[config.mk]
export PLATFORM = asap7
export DESIGN_NAME = arbitro_memoria
export DESIGN_NICKNAME = d
export VERILOG_FILES = /design/src/rtl/arbitro_memoria.sv
export SDC_FILE = /design/constraint.sdc
export NUM_CORES = 1
export LEC_CHECK = 0
export ABC_AREA = 1
export BUFFER_PORTS_ARGS = -buffer_cell BUFx2_ASAP7_75t_R
export CORE_ASPECT_RATIO = 2
export CORE_UTILIZATION = 58
export CORNER = BC
export CTS_CLUSTER_DIAMETER = 25
export DETAILED_ROUTE_END_ITERATION = 12
export MAX_ROUTING_LAYER = M5
export PLACE_DENSITY = 0.88
export SLEW_MARGIN = 20
export SYNTH_ARGS = -nofsm -noshare
export SYNTH_HDL_FRONTEND = slang
export SYNTH_SLANG_ARGS = --single-unit
[constraint.sdc]
# times in ps, capacitances in fF
create_clock -name clk -period 300 [get_ports clk]
set_clock_uncertainty 5 [all_clocks]
set_input_delay 15 -clock clk [delete_from_list [all_inputs] [get_ports clk]]
set_output_delay 15 -clock clk [all_outputs]
set_load 5 [all_outputs]
[src/rtl/arbitro_memoria.sv]
// Purpose : arbitrates a unified single-port memory between instruction fetch and data access.
// Latency : request seen in IDLE -> ACCESS next cycle -> ack one cycle after mem_ready (min 2 cycles).
// Backpressure: requesters hold req until their one-cycle ack; stall_if/stall_mem hold the pipeline meanwhile.
//
// Ports:
//   clk, reset (async, active-low)
//   if_req/if_addr -> if_rdata/if_ack         instruction fetch side
//   dm_req/dm_we/dm_addr/dm_wdata -> dm_rdata/dm_ack   data side
//   mem_en/mem_we/mem_addr/mem_wdata, mem_rdata/mem_ready   memory side (outputs registered)
//   stall_if, stall_mem, err_timeout (sticky)
module arbitro_memoria #(
    parameter int TIMEOUT    = 8,
    parameter int STARVE_MAX = 3
) (
    input  logic        clk,
    input  logic        reset,
    input  logic        if_req,
    input  logic [31:0] if_addr,
    output logic [31:0] if_rdata,
    output logic        if_ack,
    input  logic        dm_req,
    input  logic        dm_we,
    input  logic [31:0] dm_addr,
    input  logic [31:0] dm_wdata,
    output logic [31:0] dm_rdata,
    output logic        dm_ack,
    output logic        mem_en,
    output logic        mem_we,
    output logic [31:0] mem_addr,
    output logic [31:0] mem_wdata,
    input  logic [31:0] mem_rdata,
    input  logic        mem_ready,
    output logic        stall_if,
    output logic        stall_mem,
    output logic        err_timeout
);

    localparam logic [1:0] ST_IDLE   = 2'd0;
    localparam logic [1:0] ST_ACCESS = 2'd1;
    localparam logic [1:0] ST_RESP   = 2'd2;

    localparam int WAIT_W   = $clog2(TIMEOUT + 1);
    localparam int STARVE_W = $clog2(STARVE_MAX + 1);

    // Last wait cycle before the access is abandoned.
    localparam logic [WAIT_W-1:0]   WAIT_LAST  = WAIT_W'(TIMEOUT - 1);
    localparam logic [STARVE_W-1:0] STARVE_LIM = STARVE_W'(STARVE_MAX);

    logic [1:0]          state_q,     state_d;
    logic                mem_en_q,    mem_en_d;
    logic                mem_we_q,    mem_we_d;
    logic [31:0]         mem_addr_q,  mem_addr_d;
    logic [31:0]         mem_wdata_q, mem_wdata_d;
    logic [31:0]         if_rdata_q,  if_rdata_d;
    logic [31:0]         dm_rdata_q,  dm_rdata_d;
    logic                if_ack_q,    if_ack_d;
    logic                dm_ack_q,    dm_ack_d;
    logic                err_q,       err_d;
    logic                grant_if_q,  grant_if_d;
    logic [STARVE_W-1:0] starve_q,    starve_d;
    logic [WAIT_W-1:0]   wait_q,      wait_d;

    logic                pick_if;
    logic                finish;
    logic [31:0]         resp_data;

    always_comb begin
        state_d     = state_q;
        mem_en_d    = mem_en_q;
        mem_we_d    = mem_we_q;
        mem_addr_d  = mem_addr_q;
        mem_wdata_d = mem_wdata_q;
        if_rdata_d  = if_rdata_q;
        dm_rdata_d  = dm_rdata_q;
        if_ack_d    = 1'b0;
        dm_ack_d    = 1'b0;
        err_d       = err_q;
        grant_if_d  = grant_if_q;
        starve_d    = starve_q;
        wait_d      = wait_q;
        pick_if     = 1'b0;
        finish      = 1'b0;
        resp_data   = 32'h0000_0000;

        case (state_q)
            ST_IDLE: begin
                if (if_req || dm_req) begin
                    // Data has priority except when fetch has been passed over too often.
                    pick_if    = if_req && (!dm_req || (starve_q == STARVE_LIM));
                    state_d    = ST_ACCESS;
                    mem_en_d   = 1'b1;
                    wait_d     = '0;
                    grant_if_d = pick_if;
                    if (pick_if) begin
                        mem_addr_d  = if_addr;
                        mem_we_d    = 1'b0;
                        mem_wdata_d = 32'h0000_0000;
                        starve_d    = '0;
                    end else begin
                        mem_addr_d  = dm_addr;
                        mem_we_d    = dm_we;
                        mem_wdata_d = dm_wdata;
                        if (!if_req) begin
                            starve_d = '0;
                        end else if (starve_q != STARVE_LIM) begin
                            starve_d = starve_q + STARVE_W'(1);
                        end
                    end
                end
            end

            ST_ACCESS: begin
                if (mem_ready) begin
                    finish    = 1'b1;
                    resp_data = mem_rdata;
                end else if (wait_q == WAIT_LAST) begin
                    // Abandon the access: respond with zero data and flag it.
                    finish    = 1'b1;
                    resp_data = 32'h0000_0000;
                    err_d     = 1'b1;
                end else begin
                    wait_d = wait_q + WAIT_W'(1);
                end

                if (finish) begin
                    state_d  = ST_RESP;
                    mem_en_d = 1'b0;
                    mem_we_d = 1'b0;
                    if (grant_if_q) begin
                        if_ack_d   = 1'b1;
                        if_rdata_d = resp_data;
                    end else begin
                        dm_ack_d   = 1'b1;
                        dm_rdata_d = resp_data;
                    end
                end
            end

            ST_RESP: begin
                state_d = ST_IDLE;
            end

            default: begin
                state_d  = ST_IDLE;
                mem_en_d = 1'b0;
                mem_we_d = 1'b0;
            end
        endcase
    end

    always_ff @(posedge clk or negedge reset) begin
        if (!reset) begin
            state_q     <= ST_IDLE;
            mem_en_q    <= 1'b0;
            mem_we_q    <= 1'b0;
            mem_addr_q  <= 32'h0000_0000;
            mem_wdata_q <= 32'h0000_0000;
            if_rdata_q  <= 32'h0000_0000;
            dm_rdata_q  <= 32'h0000_0000;
            if_ack_q    <= 1'b0;
            dm_ack_q    <= 1'b0;
            err_q       <= 1'b0;
            grant_if_q  <= 1'b0;
            starve_q    <= '0;
            wait_q      <= '0;
        end else begin
            state_q     <= state_d;
            mem_en_q    <= mem_en_d;
            mem_we_q    <= mem_we_d;
            mem_addr_q  <= mem_addr_d;
            mem_wdata_q <= mem_wdata_d;
            if_rdata_q  <= if_rdata_d;
            dm_rdata_q  <= dm_rdata_d;
            if_ack_q    <= if_ack_d;
            dm_ack_q    <= dm_ack_d;
            err_q       <= err_d;
            grant_if_q  <= grant_if_d;
            starve_q    <= starve_d;
            wait_q      <= wait_d;
        end
    end

    assign mem_en      = mem_en_q;
    assign mem_we      = mem_we_q;
    assign mem_addr    = mem_addr_q;
    assign mem_wdata   = mem_wdata_q;
    assign if_rdata    = if_rdata_q;
    assign dm_rdata    = dm_rdata_q;
    assign if_ack      = if_ack_q;
    assign dm_ack      = dm_ack_q;
    assign err_timeout = err_q;

    assign stall_if  = if_req & ~if_ack_q;
    assign stall_mem = dm_req & ~dm_ack_q;

endmodule

# Word-level counts from Yosys, hierarchy flattened
# Index checks and enable logic that the tools add are counted.
# totals
ram_bits,0
reg_bits,142
rom_bits,0
mem_count,0
in_bits,134
latch_bits,0
# op_classes
n_bitwise,7
n_mul,0
order_cmp,0
shift,0
eq_ne,10
mux,28
n_reduce_logical,14
n_addsub,2
div,0
# op_table
op,n
$mux W32,3
$reduce_and A3 Y1,5
$mux W1,13
$mux W4,3
$mux W2,5
$ne A2 B2 Y1 const B,5
$pmux W4 S2,1
$pmux W1 S3,2
$not A1 Y1,5
$add A4 B1 Y4 const B,1
$eq A2 B2 Y1 const B,2
$eq A4 B3 Y1 const B,1
$pmux W2 S2,1
$reduce_and A2 Y1,2
$reduce_and A4 Y1,1
$ne A3 B1 Y1 const B,1
$add A2 B1 Y2 const B,1
$and A1 B1 Y1,2
$eq A2 B1 Y1 const B,1
$logic_not A2 Y1,1
$logic_or A1 B1 Y1,2
$reduce_bool A2 Y1,1
$logic_and A1 B1 Y1,1
$logic_not A1 Y1,1

# Logic depth before layout (Yosys ltp)
# Gate-level depths: netlist of the first run.
# logic_depth
depth_word,6
depth_mapped,8
ltp_nobuf,6

# Worst setup path after synthesis of the first run
# Ideal clock, no wire load.
# synth_path
path_kind,flip-flop to flip-flop
from,register wait_q[0]
to,register if_rdata_q[10] (netlist: if_rdata[10])
period_less_slack_ps,194.3
stages_incl_launch_ff,8
path_slack_ps,105.7
setup_ps,15.0
required_time_ps,280.0
arrival_time_ps,174.3
path_cell_list,DFFASRHQNx1 > INVx2 > NAND2x1 > OAI21x1 > BUFx6f > BUFx5 > NAND3x1 > NAND2x1
# synth_between
elab_chain_cells,5
# synth_rtl
element,line_no,rtl
"start, declared",61,"logic [WAIT_W-1:0] wait_q, wait_d;"
"start signal, assigned",179,wait_q <= wait_d;
$eq A4 B3 Y1,116,end else if (wait_q == WAIT_LAST) begin
$mux W1,116,
$mux W1,113,if (mem_ready) begin
$mux W1,85,case (state_q)
$reduce_and A3 Y1 (no line),-,
"end signal, assigned",172,if_rdata_q <= if_rdata_d;
"end, declared",54,"logic [31:0] if_rdata_q, if_rdata_d;"
# No other way between the ends. The select of a mux whose other input is x is not followed.
# A chain may end at the register's enable or synchronous reset.

# Final worst setup path of the first run
# layout_path
from,register state_q[1]
to,register mem_wdata_q[31] (netlist: mem_wdata[31])
# layout_between
elab_chain_cells,2
# layout_rtl
element,line_no,rtl
"start, declared",49,"logic [1:0] state_q, state_d;"
"start signal, assigned",167,state_q <= state_d;
$logic_not A2 Y1,85,
$reduce_and A2 Y1 (no line),-,
"end signal, assigned",171,mem_wdata_q <= mem_wdata_d;
"end, declared",53,"logic [31:0] mem_wdata_q, mem_wdata_d;"
# No other way between the ends.

==> reports/metrics.cfg, run 1 <==
[run_status]
outcome=completed

[logic_synthesis]
yosysWarnings=1
synthCells=815
ys_ff_latch=142
syn_avg_cell_area_um2=0.142
synth_seq_area_share_pct=46.6
synthesis.area_um2=116
yosysUniqueCellTypes=25

[clocking]
cts_buffers=17
cts_max_path_buffers=2
cts_resized=0
hold_buffers=274
h-tree-depth=4
post-cts-setup-buffer-count=0
clockRootBuffer=BUFx4
worstSkewPairLatency_ps=62
cts.reportedPaths.clkPinSlew_ps=12
cts_sinks=142
cts_tree=done

[sta]
setup_viol=0
period_share_pct=98.2
drv_slew=0
slew_headroom_pct=37.0
hold_violations=0
fin_crit_ps=294
worstMarginPinSlew_ps=201
max_freq_mhz=3400
setup_tns_ps=0
rsz0062_at_grt=no

[grt]
grt_pass1_wl_mm=5.18
grt.total_usage_pct=20.1
grt_pass1_vias=9878
grt-ovfl-total=0
grt_max_degree=103

[floorplanning]
initial_core_util_pct=59.0
die_w_um=12.0
core_region_area_um2=196
io_pins=269
die_area_um2=263
std_cell_rows=73
die_height_um=22.0

[power]
leakage_nw=90.9
powerDensity_nw_per_um2=26800
vdd_drop_max_mv=10.3

[placement]
gp_congestion=0.587
detailed_place_hpwl_mm=1.88
port_buffers=268
place_inst=1334
placed_cell_area_um2=143

[final_layout]
final_cell_mix=693 x BUFx2, 206 x NAND2x1, 142 x INVx1, 142 x DFFASRHQNx1, 142 x TIEHIx1
post-route-cell-area_um2=179
area_growth_pct=55.3
final_common_cell=BUFx2
nNetsFinal=1763
fin_cells=1787
insertedDiodeCount=0
drive_gt1_share_pct=47.8

[setup_path]
slowest_stage=DFFASRHQNx1
critPathMaxFanout=102
critPathKind=flip-flop to flip-flop
endpoint_kind=flip-flop
cp-startpoint=state_q[1]
path_cells=NAND2x1 -> NOR2x2 -> BUFx24 -> NAND2x1 -> BUFx2 -> OAI22x1 -> BUFx2
required_ps=352
reg2reg_from=state_q[1]
max_stage_delay_ps=65
cp-start-kind=flip-flop
critPathArrivalTime_ps=347

[route]
drt_iter0_drc=212
drt-total-wl_mm=4.16
ant_nets=0
via_per_inst=6.45
vias=11525
wl_per_cell_um=2.33
drc=0
first_pass_iters=4

[run]
max_cap_viol_count=0

[hold_path]
hold_class=input pin to flip-flop
hold_start=if_addr[0]

-- power breakdown --
part           switching [mW]  leakage (nW)  internal, mW  total, mW
clock                   0.290          4.84         0.463      0.753
sequential              0.181          15.9          1.12       1.30
combinational            1.73          70.2          1.02       2.75
-- final timing paths --
path	depth (start not counted)	to	slack [ps]
max in group asynchronous	7	if_rdata[11]	185
min in group asynchronous	6	mem_addr[15]	12
hold / removal	6	mem_addr[0]	3
hold reg to reg	1	wait_q[3]	39
setup reg to reg	7	mem_wdata[31]	6
setup / recovery	7	mem_wdata[31]	6
-- flip-flops by register name, indices dropped and copies added (netlist names), 2 cells and up --
register and flops:
wait_q 4, if_rdata 32, mem_wdata 32, state_q 2, dm_rdata 32, mem_addr 32
starve_q 2
-- routing by layer --
metal | vias up | wire length [um] | global-route usage [%]
M7 | - | 0 | -
M6 | 0 | 0 | -
M5 | 0 | 249 | 5.79
M4 | 215 | 586 | 4.40
M3 | 1381 | 2230 | 34.0
M2 | 5971 | 1100 | 30.7
M1 | 3958 | - | -
-- critical path, delay by kind of cell (launching register included) --
kind | cells | cell delay [ps]
AND/OR/NAND/NOR | 3 | 78
buffers and inverters | 3 | 69
flip-flops | 1 | 65
AO/OA/AOI/OAI | 1 | 9
-- cells in the mapped netlist --
cell type      n  share of area (%)
AND2x2        35                2.7
AND3x1         1              0.076
AO21x1         3               0.23
AOI21x1       72                7.3
AOI22x1        1               0.13
BUFx2         18                1.1
BUFx3         26                2.0
BUFx4f         4               0.40
BUFx5          1               0.10
BUFx6f         1               0.13
DFFASRHQNx1  142                 47
INVx1        143                5.4
INVx2          6               0.30
NAND2x1      206                 16
NAND2x2        3               0.38
NAND3x1       66                9.2
NOR2x1        43                3.3
NOR2x2         1               0.13
NOR3x1         1               0.14
OA21x2         1              0.088
OAI21x1        6               0.61
OAI22x1       32                4.0
OR2x2          1              0.076
OR3x1          1              0.076
TIEHIx1        1              0.038
-- per-stage QoR --
step	setup WS, ps	utilization, %	hold slack, ps	power (mW)
2_1_floorplan	106	-	-6.90	2.98
3_3_place_gp	89.5	73.2	13.5	3.47
3_5_place_dp	87.2	73.2	13.6	3.50
4_1_cts	58.3	86.1	-28.2	4.57
5_1_grt	16.6	91.6	0.441	4.89
6_report	5.51	91.6	3.38	4.81
-- area by class of cell --
cell class | instances | area [um2]
well taps | 146 | 4.26
repair buffers | 704 | 52.4
inverters | 149 | 6.62
clock inverters | 3 | 0.233
clock buffers | 28 | 5.06
flip-flops and latches | 142 | 53.8
fillers | 558 | 16.5
multi-input cells | 473 | 50.8
tie cells | 142 | 6.21
-- logic make-up (layout without fill, tap and decap cells) --
family                 count (synthesis)  count (layout)  share of synthesized area (%)
AO/OA/AOI/OAI                        115             115                           12.4
buffers and inverters                199             884                           9.45
flip-flops                           142             142                           46.6
other                                  1             142                         0.0379
AND/OR/NAND/NOR                      358             358                           31.5
(Power assumes the default switching activity.)
==> run 2, diff against run 1 <==
Settings changed: CORE_UTILIZATION 58 to 40, PLACE_DENSITY 0.88 to 0.65.
Clock period 300 ps to 290 ps, I/O delays scaled along.
==> run 2 against run 1 <==
  * Count of clock-buffer cells in the layout fell by 4
  * Via count fell by 12%
  * Setup slack improved by 26 ps
  * Critical endpoint is now mem_addr[23]
  * Power increased by 4.8%
==> reports/metrics.cfg, run 2 (synthesis gave the netlist of run 1 again) <==
[route]
wl_per_cell_um=1.72
drc=0
m4WireLength_um=315
first_pass_iters=4
vias=10124
m2Wirelength_mm=1.04
wl_m3_mm=1.64
drt-total-wl_mm=3.11
drt_iter0_drc=178
via_per_inst=5.61
ant_nets=0

[floorplanning]
die_w_um=14.0
die_area_um2=365
initial_core_util_pct=40.6
core_region_area_um2=285
die_height_um=26.0
std_cell_rows=88
io_pins=269

[grt]
grt_pass1_vias=9315
grt_max_degree=49
grt_pass1_wl_mm=4.66
grt.total_usage_pct=13.2
grt-ovfl-total=0

[sta]
rsz0062_at_grt=no
setup_tns_ps=0
fin_crit_ps=258
slew_headroom_pct=50.5
max_freq_mhz=3870
hold_violations=0
period_share_pct=89.1
whs_ps=3.10
worstMarginPinSlew_ps=159
setup_viol=0
drv_slew=0

[run_status]
outcome=completed

[placement]
detailed_place_hpwl_mm=1.99
placed_cell_area_um2=145
port_buffers=268
gp_congestion=0.623

[setup_path]
critPathKind=flip-flop to flip-flop
endpoint_kind=flip-flop
critPathArrivalTime_ps=296
required_ps=328
critPathMaxFanout=12
cp-start-kind=flip-flop

[final_layout]
nNetsFinal=1752
final_common_cell=BUFx2
final_util_pct=63.6
post-route-cell-area_um2=181
insertedDiodeCount=0
final_cell_mix=669 x BUFx2, 206 x NAND2x1, 142 x INVx1, 142 x DFFASRHQNx1, 142 x TIEHIx1
area_growth_pct=56.9
drive_gt1_share_pct=47.5

[clocking]
worstSkewPairLatency_ps=60
cts_buffers=17
cts.reportedPaths.clkPinSlew_ps=10
cts_tree=done
h-tree-depth=4
cts_max_path_buffers=2
clockRootBuffer=BUFx8
cts_resized=0
cts_sinks=142
hold_buffers=284
post-cts-setup-buffer-count=0

[run]
max_cap_viol_count=0

[power]
vdd_drop_max_mv=10.6
leakage_nw=91.9
power_mw=5.04
powerDensity_nw_per_um2=27800

[hold_path]
hold_class=input pin to flip-flop

run 2: cell count changes in the layout (fill, tap and decap cells not counted), sizes merged:
cell  delta
INV      +4
BUF     -15
run 2: report_power, final:
| group | leakage [nW] | switching, mW | internal [mW] |
|---|---|---|---|
| sequential | 15.9 | 0.156 | 1.16 |
| clock | 7.00 | 0.349 | 0.660 |
| combinational | 69.0 | 1.68 | 1.03 |
| total | 91.9 | 2.18 | 2.85 |
run 2: critical path, cell delays in order, from the launching register on:
cell and delay, ps:
DFFASRHQNx1 62, NAND2x1 27, NOR2x2 23, INVx2 34
BUFx6f 27, AOI21x1 11, BUFx2 19, AOI21x1 9
BUFx2 14
run 2: per-layer routing:
metal / up-vias / GRT usage, % / part of all wire [%]
M6: 0 / - / 0
M1: 3936 / - / -
M2: 5449 / 20.1 / 33
M4: 116 / 4.00 / 10
M7: - / - / 0
M3: 623 / 21.7 / 53
M5: 0 / 3.38 / 3.8
run 2: final cells by class:
cell class,instances,area (um2)
clock buffer,24,6.60
clock inverter,7,0.598
fill,1449,104
inverter,149,6.62
multi-input combinational,473,50.8
sequential,142,53.8
tap,176,5.13
tie,142,6.21
timing repair buffer,693,51.4
run 2: worst paths after layout:
check                               end  depth (start not counted)  startpoint  slack [ps]
hold reg to reg               wait_q[3]                          1   wait_q[3]          38
min in group asynchronous   dm_rdata[8]                          5       reset           5
setup reg to reg           mem_addr[23]                          8  state_q[1]          32
hold / removal              mem_addr[9]                          6  if_addr[9]           3
max in group asynchronous  if_rdata[28]                          5       reset         212
setup / recovery           mem_addr[23]                          8  state_q[1]          32
run 2: per-stage QoR:
stage | setup WS, ps | std cells
finish | 31.7 | 1806
global route | 25.1 | 1806
CTS | 42.0 | 1689
detailed placement | 70.3 | 1374
global placement | 73.6 | 1374
floorplan | 95.7 | 956
